File: src/rtl/booth_pkg.sv
// Shared types and constants for the parameterised radix-2 Booth multiplier.
package booth_pkg;

    typedef enum logic [1:0] {
        IDLE = 2'd0,
        CALC = 2'd1,
        DONE = 2'd2
    } state_t;

    // {Q0, Q_-1} codes that select an accumulator update; other codes leave it unchanged
    localparam logic [1:0] BOOTH_SUB = 2'b10;
    localparam logic [1:0] BOOTH_ADD = 2'b01;

endpackage

File: src/rtl/booth_step_cnt.sv
// Down-counter that paces the Booth steps; holds at zero once reached.
module booth_step_cnt #(
    parameter int unsigned CW = 4
) (
    input  logic          clk,
    input  logic          rst,
    input  logic          load,
    input  logic [CW-1:0] load_val,
    input  logic          dec,
    output logic          zero
);

    logic [CW-1:0] cnt;

    always_ff @(posedge clk) begin
        if (!rst) begin
            cnt <= '0;
        end else if (load) begin
            cnt <= load_val;
        end else if (dec && (cnt != '0)) begin
            cnt <= cnt - CW'(1);
        end
    end

    assign zero = (cnt == '0);

endmodule

File: src/rtl/booth_mult_param.sv
// Sequential radix-2 Booth multiplier, signed or unsigned, one step per cycle
// with a valid/ready handshake on both sides.
module booth_mult_param
    import booth_pkg::*;
#(
    parameter int unsigned WIDTH = 8
) (
    input  logic               clk,
    input  logic               rst,
    input  logic               in_valid,
    output logic               in_ready,
    input  logic [WIDTH-1:0]   a_i,
    input  logic [WIDTH-1:0]   b_i,
    input  logic               signed_i,
    output logic               out_valid,
    input  logic               out_ready,
    output logic [2*WIDTH-1:0] y_o,
    output logic               busy_o
);

    localparam int unsigned CW = $clog2(WIDTH + 1);

    state_t state, state_next;

    logic [WIDTH:0]       m;
    logic [WIDTH:0]       q;
    logic                 q_m1;
    logic [WIDTH+1:0]     acc;
    logic [2*WIDTH-1:0]   y;

    logic [WIDTH+1:0]     m_ext;
    logic [WIDTH+1:0]     acc_sum;
    logic [WIDTH+1:0]     acc_next;
    logic [WIDTH:0]       q_next;
    logic [2*WIDTH+2:0]   prod_next;

    logic accept;
    logic step;
    logic cnt_zero;

    assign accept = (state == IDLE) && in_valid;
    assign step   = (state == CALC);

    booth_step_cnt #(
        .CW (CW)
    ) u_step_cnt (
        .clk      (clk),
        .rst      (rst),
        .load     (accept),
        .load_val (CW'(WIDTH)),
        .dec      (step),
        .zero     (cnt_zero)
    );

    always_ff @(posedge clk) begin
        if (!rst) begin
            state <= IDLE;
        end else begin
            state <= state_next;
        end
    end

    always_comb begin
        state_next = state;
        case (state)
            IDLE:    if (in_valid)  state_next = CALC;
            CALC:    if (cnt_zero)  state_next = DONE;
            DONE:    if (out_ready) state_next = IDLE;
            default:                state_next = IDLE;
        endcase
    end

    always_comb begin
        in_ready  = (state == IDLE);
        busy_o    = (state == CALC) || (state == DONE);
        out_valid = (state == DONE);
    end

    // One Booth step: conditional add/subtract, then arithmetic shift of {acc,Q,Q_-1}
    always_comb begin
        m_ext = {m[WIDTH], m};
        case ({q[0], q_m1})
            BOOTH_SUB: acc_sum = acc - m_ext;
            BOOTH_ADD: acc_sum = acc + m_ext;
            default:   acc_sum = acc;
        endcase
        acc_next  = {acc_sum[WIDTH+1], acc_sum[WIDTH+1:1]};
        q_next    = {acc_sum[0], q[WIDTH:1]};
        prod_next = {acc_next, q_next};
    end

    always_ff @(posedge clk) begin
        if (!rst) begin
            m    <= '0;
            q    <= '0;
            q_m1 <= 1'b0;
            acc  <= '0;
            y    <= '0;
        end else if (accept) begin
            m    <= signed_i ? {a_i[WIDTH-1], a_i} : {1'b0, a_i};
            q    <= signed_i ? {b_i[WIDTH-1], b_i} : {1'b0, b_i};
            q_m1 <= 1'b0;
            acc  <= '0;
        end else if (step) begin
            acc  <= acc_next;
            q    <= q_next;
            q_m1 <= q[0];
            if (cnt_zero) begin
                y <= prod_next[2*WIDTH-1:0];
            end
        end
    end

    assign y_o = y;

endmodule

File: config.mk
export PLATFORM = asap7
export DESIGN_NAME = booth_mult_param
export DESIGN_NICKNAME = d
export VERILOG_FILES = /design/src/rtl/booth_pkg.sv /design/src/rtl/booth_step_cnt.sv /design/src/rtl/booth_mult_param.sv
export SDC_FILE = /design/constraint.sdc
export NUM_CORES = 1
export LEC_CHECK = 0
export BUFFER_PORTS_ARGS = -buffer_cell BUFx2_ASAP7_75t_R
export CAP_MARGIN = 30
export CORE_ASPECT_RATIO = 2
export CORE_MARGIN = 1
export CORE_UTILIZATION = 63
export CORNER = TC
export DETAILED_ROUTE_END_ITERATION = 12
export PLACE_DENSITY_LB_ADDON = 0.08
export SLEW_MARGIN = 5
export SYNTH_ARGS = -nofsm -noshare
export SYNTH_HDL_FRONTEND = slang
export SYNTH_SLANG_ARGS = --single-unit
File: constraint.sdc
# times in ps, capacitances in fF
create_clock -name clk -period 1030 [get_ports clk]
set_input_delay 206 -clock clk [delete_from_list [all_inputs] [get_ports clk]]
set_output_delay 206 -clock clk [all_outputs]
set_load 0.5 [all_outputs]
; Word level (Yosys, flattened, before mapping)
; Index checks and enable logic that the tools add are counted.
[totals]
regBits = 50
inputBits = 21
[classes]
n_eq_ne = 7
bitwise_logic = 2
n_reduce_logical = 11
n_mux = 11
add_sub_neg = 3
[op_table]
columns = op, n
row1 = 9-bit two-way mux, 4
row2 = 10-bit one-hot mux with 2 select lines, 1
row3 = 9-bit by 9-bit adder with 10-bit output, 1
row4 = 9-bit by 9-bit subtractor with 10-bit output, 1
row5 = 4-bit two-way mux, 2
row6 = 2-bit two-way mux, 3
row7 = 2-bit one-hot mux with 3 select lines, 1
row8 = 3-bit AND reduction, 2
row9 = 2-bit by 1-bit == test with 1-bit output (second input constant), 2
row10 = 2-bit == test (second input constant), 2
row11 = 4-bit zero test, 1
row12 = 2-bit inequality test (second input constant), 2
row13 = 2-bit nonzero test, 2
row14 = 4-bit nonzero test, 1
row15 = 4-bit by 1-bit subtractor with 4-bit output (second input constant), 1
row16 = 1-bit logical AND, 2
row17 = 2-bit zero test, 1
row18 = 2-bit by 1-bit inequality test with 1-bit output (second input constant), 1
row19 = 1-bit NOT, 2
row20 = 2-bit OR reduction, 1
row21 = 1-bit logical OR, 1

; Depth between registers and ports, before layout
; Gate-level depths: netlist of run 1.
[logic_depth]
word_depth = 4
depth_mapped = 11
ltp_nobuf = 11

; Cells and area by module
; Synthesis of run 1 repeated with hierarchy kept, for this count alone.
[hier_totals]
cells_unflattened = 345
hier_area_um2 = 43.201
[modules_own_cells]
columns = mod, cells_each, instances, area_each_um2, seq_area_each_um2
row1 = booth_mult_param, 320, 1, 39.847, 13.414
row2 = booth_step_cnt, 25, 1, 3.353, 1.166

; Worst setup path after synthesis of run 1
; Ideal clock, no wire load.
[synth_path]
path_type = register -> register
from = register q_m1
to = register acc[7]
period_less_slack_ps = 412.8
t_required_ps = 1010.7
setup_slack_ps = 617.2
path_stages_with_launch = 12
arrival_ps = 393.5
n_path_buf = 0
setup_time_ps = 19.3
path_cell_list = DFFHQNx1 -> INVx4 -> AOI21x1 -> XNOR2x2 -> FAx1 -> MAJx2 -> OA211x2 -> AO32x1 -> OA21x2 -> OR4x1 -> AND5x1 -> AO211x2
[synth_via]
elab_chain_len = 2
word_cells_on_any_way = 3
[synth_lines]
columns = item, line
row1 = start: declaration, booth_mult_param.sv:27  ; logic q_m1;
row2 = start signal: assignment, booth_mult_param.sv:107  ; q_m1 <= q[0];
row3 = 2-bit by 1-bit == test with 1-bit output or 2-bit == test (tied branches), booth_mult_param.sv:82  ; case ({q[0], q_m1})
row4 = 10-bit one-hot mux with 2 select lines (*), booth_mult_param.sv:82
row5 = end signal: assignment, booth_mult_param.sv:105  ; acc <= acc_next;
row6 = end: declaration, booth_mult_param.sv:28  ; logic [WIDTH+1:0] acc;
; Every way passes the cells marked *; elsewhere a longest branch is shown, timed or not.
; A chain may end at the register's enable or synchronous reset.

; Worst setup path after layout of run 1
[layout_path]
from = register state[0]
to = output port busy_o
[layout_via]
elab_chain_len = 2
word_cells_on_any_way = 3
[layout_lines]
columns = item, line
row1 = start: declaration, booth_mult_param.sv:23  ; state_t state, state_next;
row2 = start signal: assignment, booth_mult_param.sv:59  ; state <= state_next;
row3 = 2-bit by 1-bit == test with 1-bit output or 2-bit == test (tied branches), booth_mult_param.sv:75  ; busy_o = (state == CALC) || (state == DONE);
row4 = 1-bit logical OR (*), booth_mult_param.sv:75
row5 = end: declaration, booth_mult_param.sv:18  ; output logic busy_o
; Marked as above.

==> results of run 1 <==
==> cell usage in the layout (no fill, tap or decap), types with 2 or more instances in the layout <==
| cell type | n |
|---|---|
| XNOR2x2 | 11 |
| NOR2x1 | 24 |
| INVx1 | 36 |
| MAJx2 | 4 |
| AND2x2 | 19 |
| NAND2x1 | 26 |
| BUFx2 | 40 |
| XOR2x2 | 5 |
| AO21x1 | 18 |
| OAI21x1 | 4 |
| XNOR2x1 | 4 |
| AO32x1 | 15 |
| OA21x2 | 23 |
| AO211x2 | 2 |
| BUFx4 | 5 |
| OR2x2 | 10 |
| OR3x1 | 8 |
| AO221x1 | 3 |
| AND5x1 | 2 |
| OA211x2 | 27 |
| DFFHQNx1 | 50 |
| AND4x1 | 2 |
| AND3x1 | 16 |
| AOI21x1 | 5 |
==> layout make-up <==
type | instances | area (um2) | share of cell area [%]
Inverter | 37 | 1.662 | 3.503
Sequential cell | 50 | 14.58 | 30.73
Tap cell | 84 | 2.449 | 5.163
Multi-Input combinational cell | 234 | 25.00 | 52.70
Timing Repair Buffer | 39 | 2.843 | 5.993
Clock buffer | 8 | 0.9040 | 1.905
==> path summary, 6_finish.rpt <==
| check | startpoint | endpoint | slack, ps | depth (start not counted) |
|---|---|---|---|---|
| setup / recovery | state[0] | busy_o | 537 | 4 |
| hold / removal | y_o[13] | y_o[13] | 67 | 2 |
| setup reg to reg | q[0] | acc[7] | 596 | 10 |
| hold reg to reg | y_o[13] | y_o[13] | 67 | 2 |
==> logic make-up (layout without fill, tap and decap cells) <==
kind of cell,count (synthesis),in the layout,share of synthesized area [%]
AOI/OAI and AO/OA,101,101,26.78
and+or+nand+nor,108,108,22.32
DFF,50,50,34.07
xor gates and xnor gates,20,20,7.632
adders and majority gates,5,5,1.704
buffers and inverters,56,84,7.496
==> through the flow <==
step,power [mW],hold WS (ps)
finish,0.1537,67.46
global route,0.1585,70.94
CTS,0.1539,67.95
global placement,0.1220,66.69
detailed placement,0.1225,68.32
floorplan,0.1158,66.33
==> critical path, cell delays in order (launching register included) <==
cell and delay [ps]:
DFFHQNx1 71, INVx1 50, NAND2x1 64, NAND2x1 18
BUFx2 24
==> power breakdown <==
part           switching [mW]  internal (mW)  leakage, nW  total, mW
Sequential            0.00500         0.0635         11.1     0.0685
Combinational          0.0253         0.0263         29.6     0.0517
Clock                  0.0179         0.0156         1.11     0.0335
Total                  0.0482          0.105         41.8      0.154
==> state kept, by name (all words and copies together) (netlist names) <==
register and flops:
acc 9, m 9, q 9, q_m1 1
state 2, u_step_cnt.cnt 4, y_o 16
==> per-layer routing <==
layer  vias up  part of all wire (%)  global-route usage [%]  wire length (um)
M1        1219                     -                       -                 -
M3         144                    56                   22.12               448
M6           0                     0                       0                 0
M4          32                   6.2                   2.842                50
M2        1638                    34                   18.85               274
M7           -                     0                       0                 0
M5           0                   4.2                   3.743                34
==> summary.md, run 1 <==
| Metric | Value |
|---|---|
| Final Hold Vio Count | 0 |
| Mapped cell area | 42.79 um2 |
| Clock Skews | 3.431 ps |
| Cell Pwr Density | 3240 mW/mm2 |
| Top FF cell, synth | DFFHQNx1 |
| Clk sink count | 50 |
| Pre-antenna DRT Iters | 3 |
| Most frequent cells after synthesis | 50 x DFFHQNx1, 36 x INVx1, 27 x OA211x2 |
| Layout Nets | 389 |
| Finished Core Util | 72.41% |
| Slew Limit Fails | 0 |
| Leakage power | 41.82 nW |
| N_diodes | 0 |
| Period Utilization, post-route | 47.85% |
| Critical Path Sink Type | output port |
| Worst slew pin tran | 198.6 ps |
| Drt wl/cell | 1.783 um |
| WP data required | 824 ps |
| Clock network latency to the later pin of the worst-skew pair | 58 ps |
| Area Growth Syn to Fin | 10.87% |
| FMAX | 2.029 GHz |
| Average cell area after synthesis | 0.1259 um2 |
| Placed inst area | 46.54 um2 |
| Die W | 7.827 um |
| Final Setup Violations | 0 |
| Buffers from clock root to sink, at most | 2 |
| Die area | 106.9 um2 |
| Yosys cell types | 32 |
| Hold_buf cts | 0 |
| Gr usage total | 9.865% |
| RSZ-0062 raised after global routing | false |
| Worst setup margin | 537.1 ps |
| Routed WL | 806 um |
| Layout Cells excl Fill | 452 |
| CP Class | reg2out |
| Syn_nets | 362 |
| Slew HR | 37.94% |
| # port buffers | 39 |
| Clock slew at reported path FFs | 27 ps |
| Vias in the first global route | 2,879 |
| Worst path arrival time | 287 ps |
| Most frequent cell after synthesis | DFFHQNx1 |
| Placed cells | 444 |
| Post-Syn Instances | 340 |
| CTS root buf | BUFx4 |
| First-pass GRT wire length | 1.313 mm |
| Vias | 3,033 |
| Filler Cell Count | 366 |
| CP Max Fanout | 14 |
| Seq cells post-synth | 50 |
| Core ar. | 65.52 um2 |
| Min Tclk post-route | 492.9 ps |
| Largest net degree at the start of global routing | 42 |
| Area leader, netlist | DFFHQNx1 |
| VDD IR max | 0.002245 V |
| Post-CTS setup buffer count | 0 |
| Initial core utilization | 65.31% |
| Post-synth ARST share | 0% |
| Final Instance Area | 47.44 um2 |
| Overflow after GRT | 0 |
| Setup TNS | 0 ps |
| Placer congestion estimate | 0.5600 |
| Largest cells by area after synthesis | DFFHQNx1 34%, OA211x2 7.4%, OA21x2 5.5% |
| CTS HTree Levels | 2 |
| DR DRC count | 0 |
| Synth Warn # | 1 |
| CTS Buf Count | 5 |
| Seq/Total Area, Yosys | 34.07% |
| Die height | 13.65 um |
| CTS tree | built |
| DRT iter0 DRCs | 95 |
| Max Cap Viol | 0 |
| Layout cell share with drive strength beyond 1 | 40.76% |
| Status | finished, final reports clean |
| Setup WS pre-CTS | 583.2 ps |
| Std-Cell Rows | 42 |
| I/O pins | 40 |
| Final antenna-violating net count | 0 |
| Hpwl dp | 618.4 um |
| Critical path launch point type | register |
| HP Class | reg2reg |
| Vias per cell | 6.710 |
| Synth top area share | 34.07% |
| Post-cts resize count | 0 |
(Power assumes the default switching activity.)
==> inputs of run 2 (changes only) <==
--- a/config.mk
+++ b/config.mk
@@ -9,7 +9,7 @@
 export CAP_MARGIN = 30
 export CORE_ASPECT_RATIO = 2
 export CORE_MARGIN = 1
-export CORE_UTILIZATION = 63
+export CORE_UTILIZATION = 53
 export CORNER = TC
 export DETAILED_ROUTE_END_ITERATION = 12
 export PLACE_DENSITY_LB_ADDON = 0.08
==> constraint.sdc (replaced) <==
# times in ps, capacitances in fF
create_clock -name clk -period 430 [get_ports clk]
set_input_delay 86 -clock clk [delete_from_list [all_inputs] [get_ports clk]]
set_output_delay 86 -clock clk [all_outputs]
set_load 0.5 [all_outputs]
==> summary.md, run 2 (synthesis gave the netlist of run 1 again) <==
| Metric | Value |
|---|---|
| Core ar. | 78.47 um2 |
| Area Growth Syn to Fin | 13.53% |
| Drt wl/cell | 1.754 um |
| Status | finished, final reports clean |
| Final Setup Violations | 0 |
| CP Cell Sequence | AOI21x1 -> XNOR2x2 -> FAx1 -> MAJx2 -> OA211x2 -> AO32x1 -> OA21x2 -> OR4x1 -> AND5x1 -> AO211x2 |
| DR DRC count | 0 |
| Routed WL | 821 um |
| Gr usage total | 8.587% |
| R2R cell count | 10 |
| Hpwl dp | 620.3 um |
| Multi-input gate area | 25.00 um2 |
| First-pass GRT wire length | 1.332 mm |
| Worst slew pin tran | 130.5 ps |
| Most common cell after layout, fill and taps aside | DFFHQNx1 |
| Placer congestion estimate | 0.5365 |
| Vias | 3,035 |
| Cell Pwr Density | 7920 mW/mm2 |
| Setup TNS | 0 ps |
| Overflow after GRT | 0 |
| Slew Limit Fails | 0 |
| Hold_sp | out_ready |
| # port buffers | 39 |
| CP Max Fanout | 10 |
| HP Class | in2reg |
| Hold Path Stages | 3 |
| Vias in the first global route | 2,928 |
| Final Hold Vio Count | 0 |
| Critical Path Sink Type | register |
| Clock Skews | 4.142 ps |
| Vias per cell | 6.485 |
| WP data required | 477 ps |
| I/O pins | 40 |
| Seq. cell area | 14.59 um2 |
| CTS HTree Levels | 2 |
| Clock slew at reported path FFs | 30 ps |
| CP Class | reg2reg |
| Commonest non-fill, non-tap cells in the layout | 49 x DFFHQNx1, 40 x BUFx2, 36 x INVx1 |
| Critical path launch point type | register |
| Largest register FFs | 16 |
| VDD IR max | 0.002132 V |
| Largest net degree at the start of global routing | 42 |
| Reg2Reg Launch Point | q[0] |
| Die W | 8.353 um |
| Slew HR | 59.20% |
| Slowest stage delay, CP | 82 ps |
| FMAX | 2.411 GHz |
| Worst path arrival time | 462 ps |
| CTS root buf | BUFx4 |
| DRT iter0 DRCs | 31 |
| Layout cell share with drive strength beyond 1 | 42.29% |
| Die height | 14.71 um |
| N_diodes | 0 |
| RSZ-0062 raised after global routing | false |
| Clock network latency to the later pin of the worst-skew pair | 59 ps |
| Post-cts resize count | 0 |
| Placed cells | 460 |
| Period Utilization, post-route | 96.45% |
| Reg-to-Reg End | acc[7] |
| Final antenna-violating net count | 0 |
| Std-Cell Rows | 46 |
| Die area | 122.8 um2 |
| Filler Cell Count | 452 |
| Min Tclk post-route | 414.8 ps |
| Leakage power | 43.37 nW |
| Layout Cells excl Fill | 468 |
| Hold EP | state[1] |
| Hold_buf cts | 0 |
| Pre-antenna DRT Iters | 4 |
| Post-CTS setup buffer count | 0 |
| Buffers from clock root to sink, at most | 2 |
| CTS tree | built |
| Layout Nets | 397 |
| CP startpoint | q[0] |
| Initial core utilization | 54.53% |
| R2r setup slk | 15 ps |
| Max Cap Viol | 0 |
| Crit path max-delay cell type | DFFHQNx2 |
| Clk sink count | 50 |
| CTS Buf Count | 5 |
==> run 2: cell count changes in the layout (fill, tap and decap cells not counted) <==
cell / before / now
BUFx24: 0 / 1
DFFHQNx1: 50 / 49
BUFx3: 0 / 8
BUFx4f: 1 / 0
INVx3: 0 / 1
DFFHQNx2: 0 / 1
BUFx10: 1 / 0
==> run 2: per-layer routing <==
| layer | track usage (%) | wire, um | up-vias |
|---|---|---|---|
| M2 | 16.57 | 288 | 1633 |
| M5 | 2.730 | 29 | 0 |
| M4 | 2.317 | 54 | 29 |
| M1 | - | - | 1235 |
| M3 | 19.69 | 449 | 138 |
| M6 | 0 | 0 | 0 |
| M7 | 0 | 0 | - |
==> run 2: worst max path at each step <==
stage	endpoint	slack, ps	cells after the start
5_1_grt	acc[7]	2	10
6_report	acc[7]	15	10
4_1_cts	acc[7]	12	10
3_3_place_gp	acc[7]	20	10
2_1_floorplan	acc[7]	17	11
3_5_place_dp	acc[7]	13	10
==> run 2: report_power, final <==
part / internal (mW) / switching, mW / total, mW
Combinational: 0.0651 / 0.0628 / 0.128
Clock: 0.0475 / 0.0466 / 0.0942
Sequential: 0.152 / 0.0106 / 0.163
==> run 2: area by class of cell <==
cell class	count	area share, %
flip-flops and latches	50	30.04
well taps	92	5.522
clock inverters	1	0.1501
repair buffers	47	7.293
clock buffers	7	2.101
multi-input cells	234	51.47
inverters	37	3.421
==> run 2: critical path: cells and delay by family, from the launching register on <==
kind | cells | cell delay (ps)
flip-flops | 1 | 82
AND/OR/NAND/NOR | 2 | 65
adder cells (fa/ha/maj) | 2 | 76
AO/OA/AOI/OAI | 5 | 137
XOR/XNOR | 1 | 43
==> run 2: per-stage QoR <==
step,instance area (um2),setup slack (ps),util [%],hold slack [ps],total power [mW]
floorplan,42.79,17.23,-,66.33,0.2774
global route,48.58,2.180,61.91,51.62,0.3965
global placement,47.47,20.04,60.50,68.16,0.2955
finish,48.58,15.25,61.91,54.41,0.3848
CTS,48.57,11.92,61.89,53.85,0.3860
detailed placement,47.47,13.04,60.50,68.99,0.2962
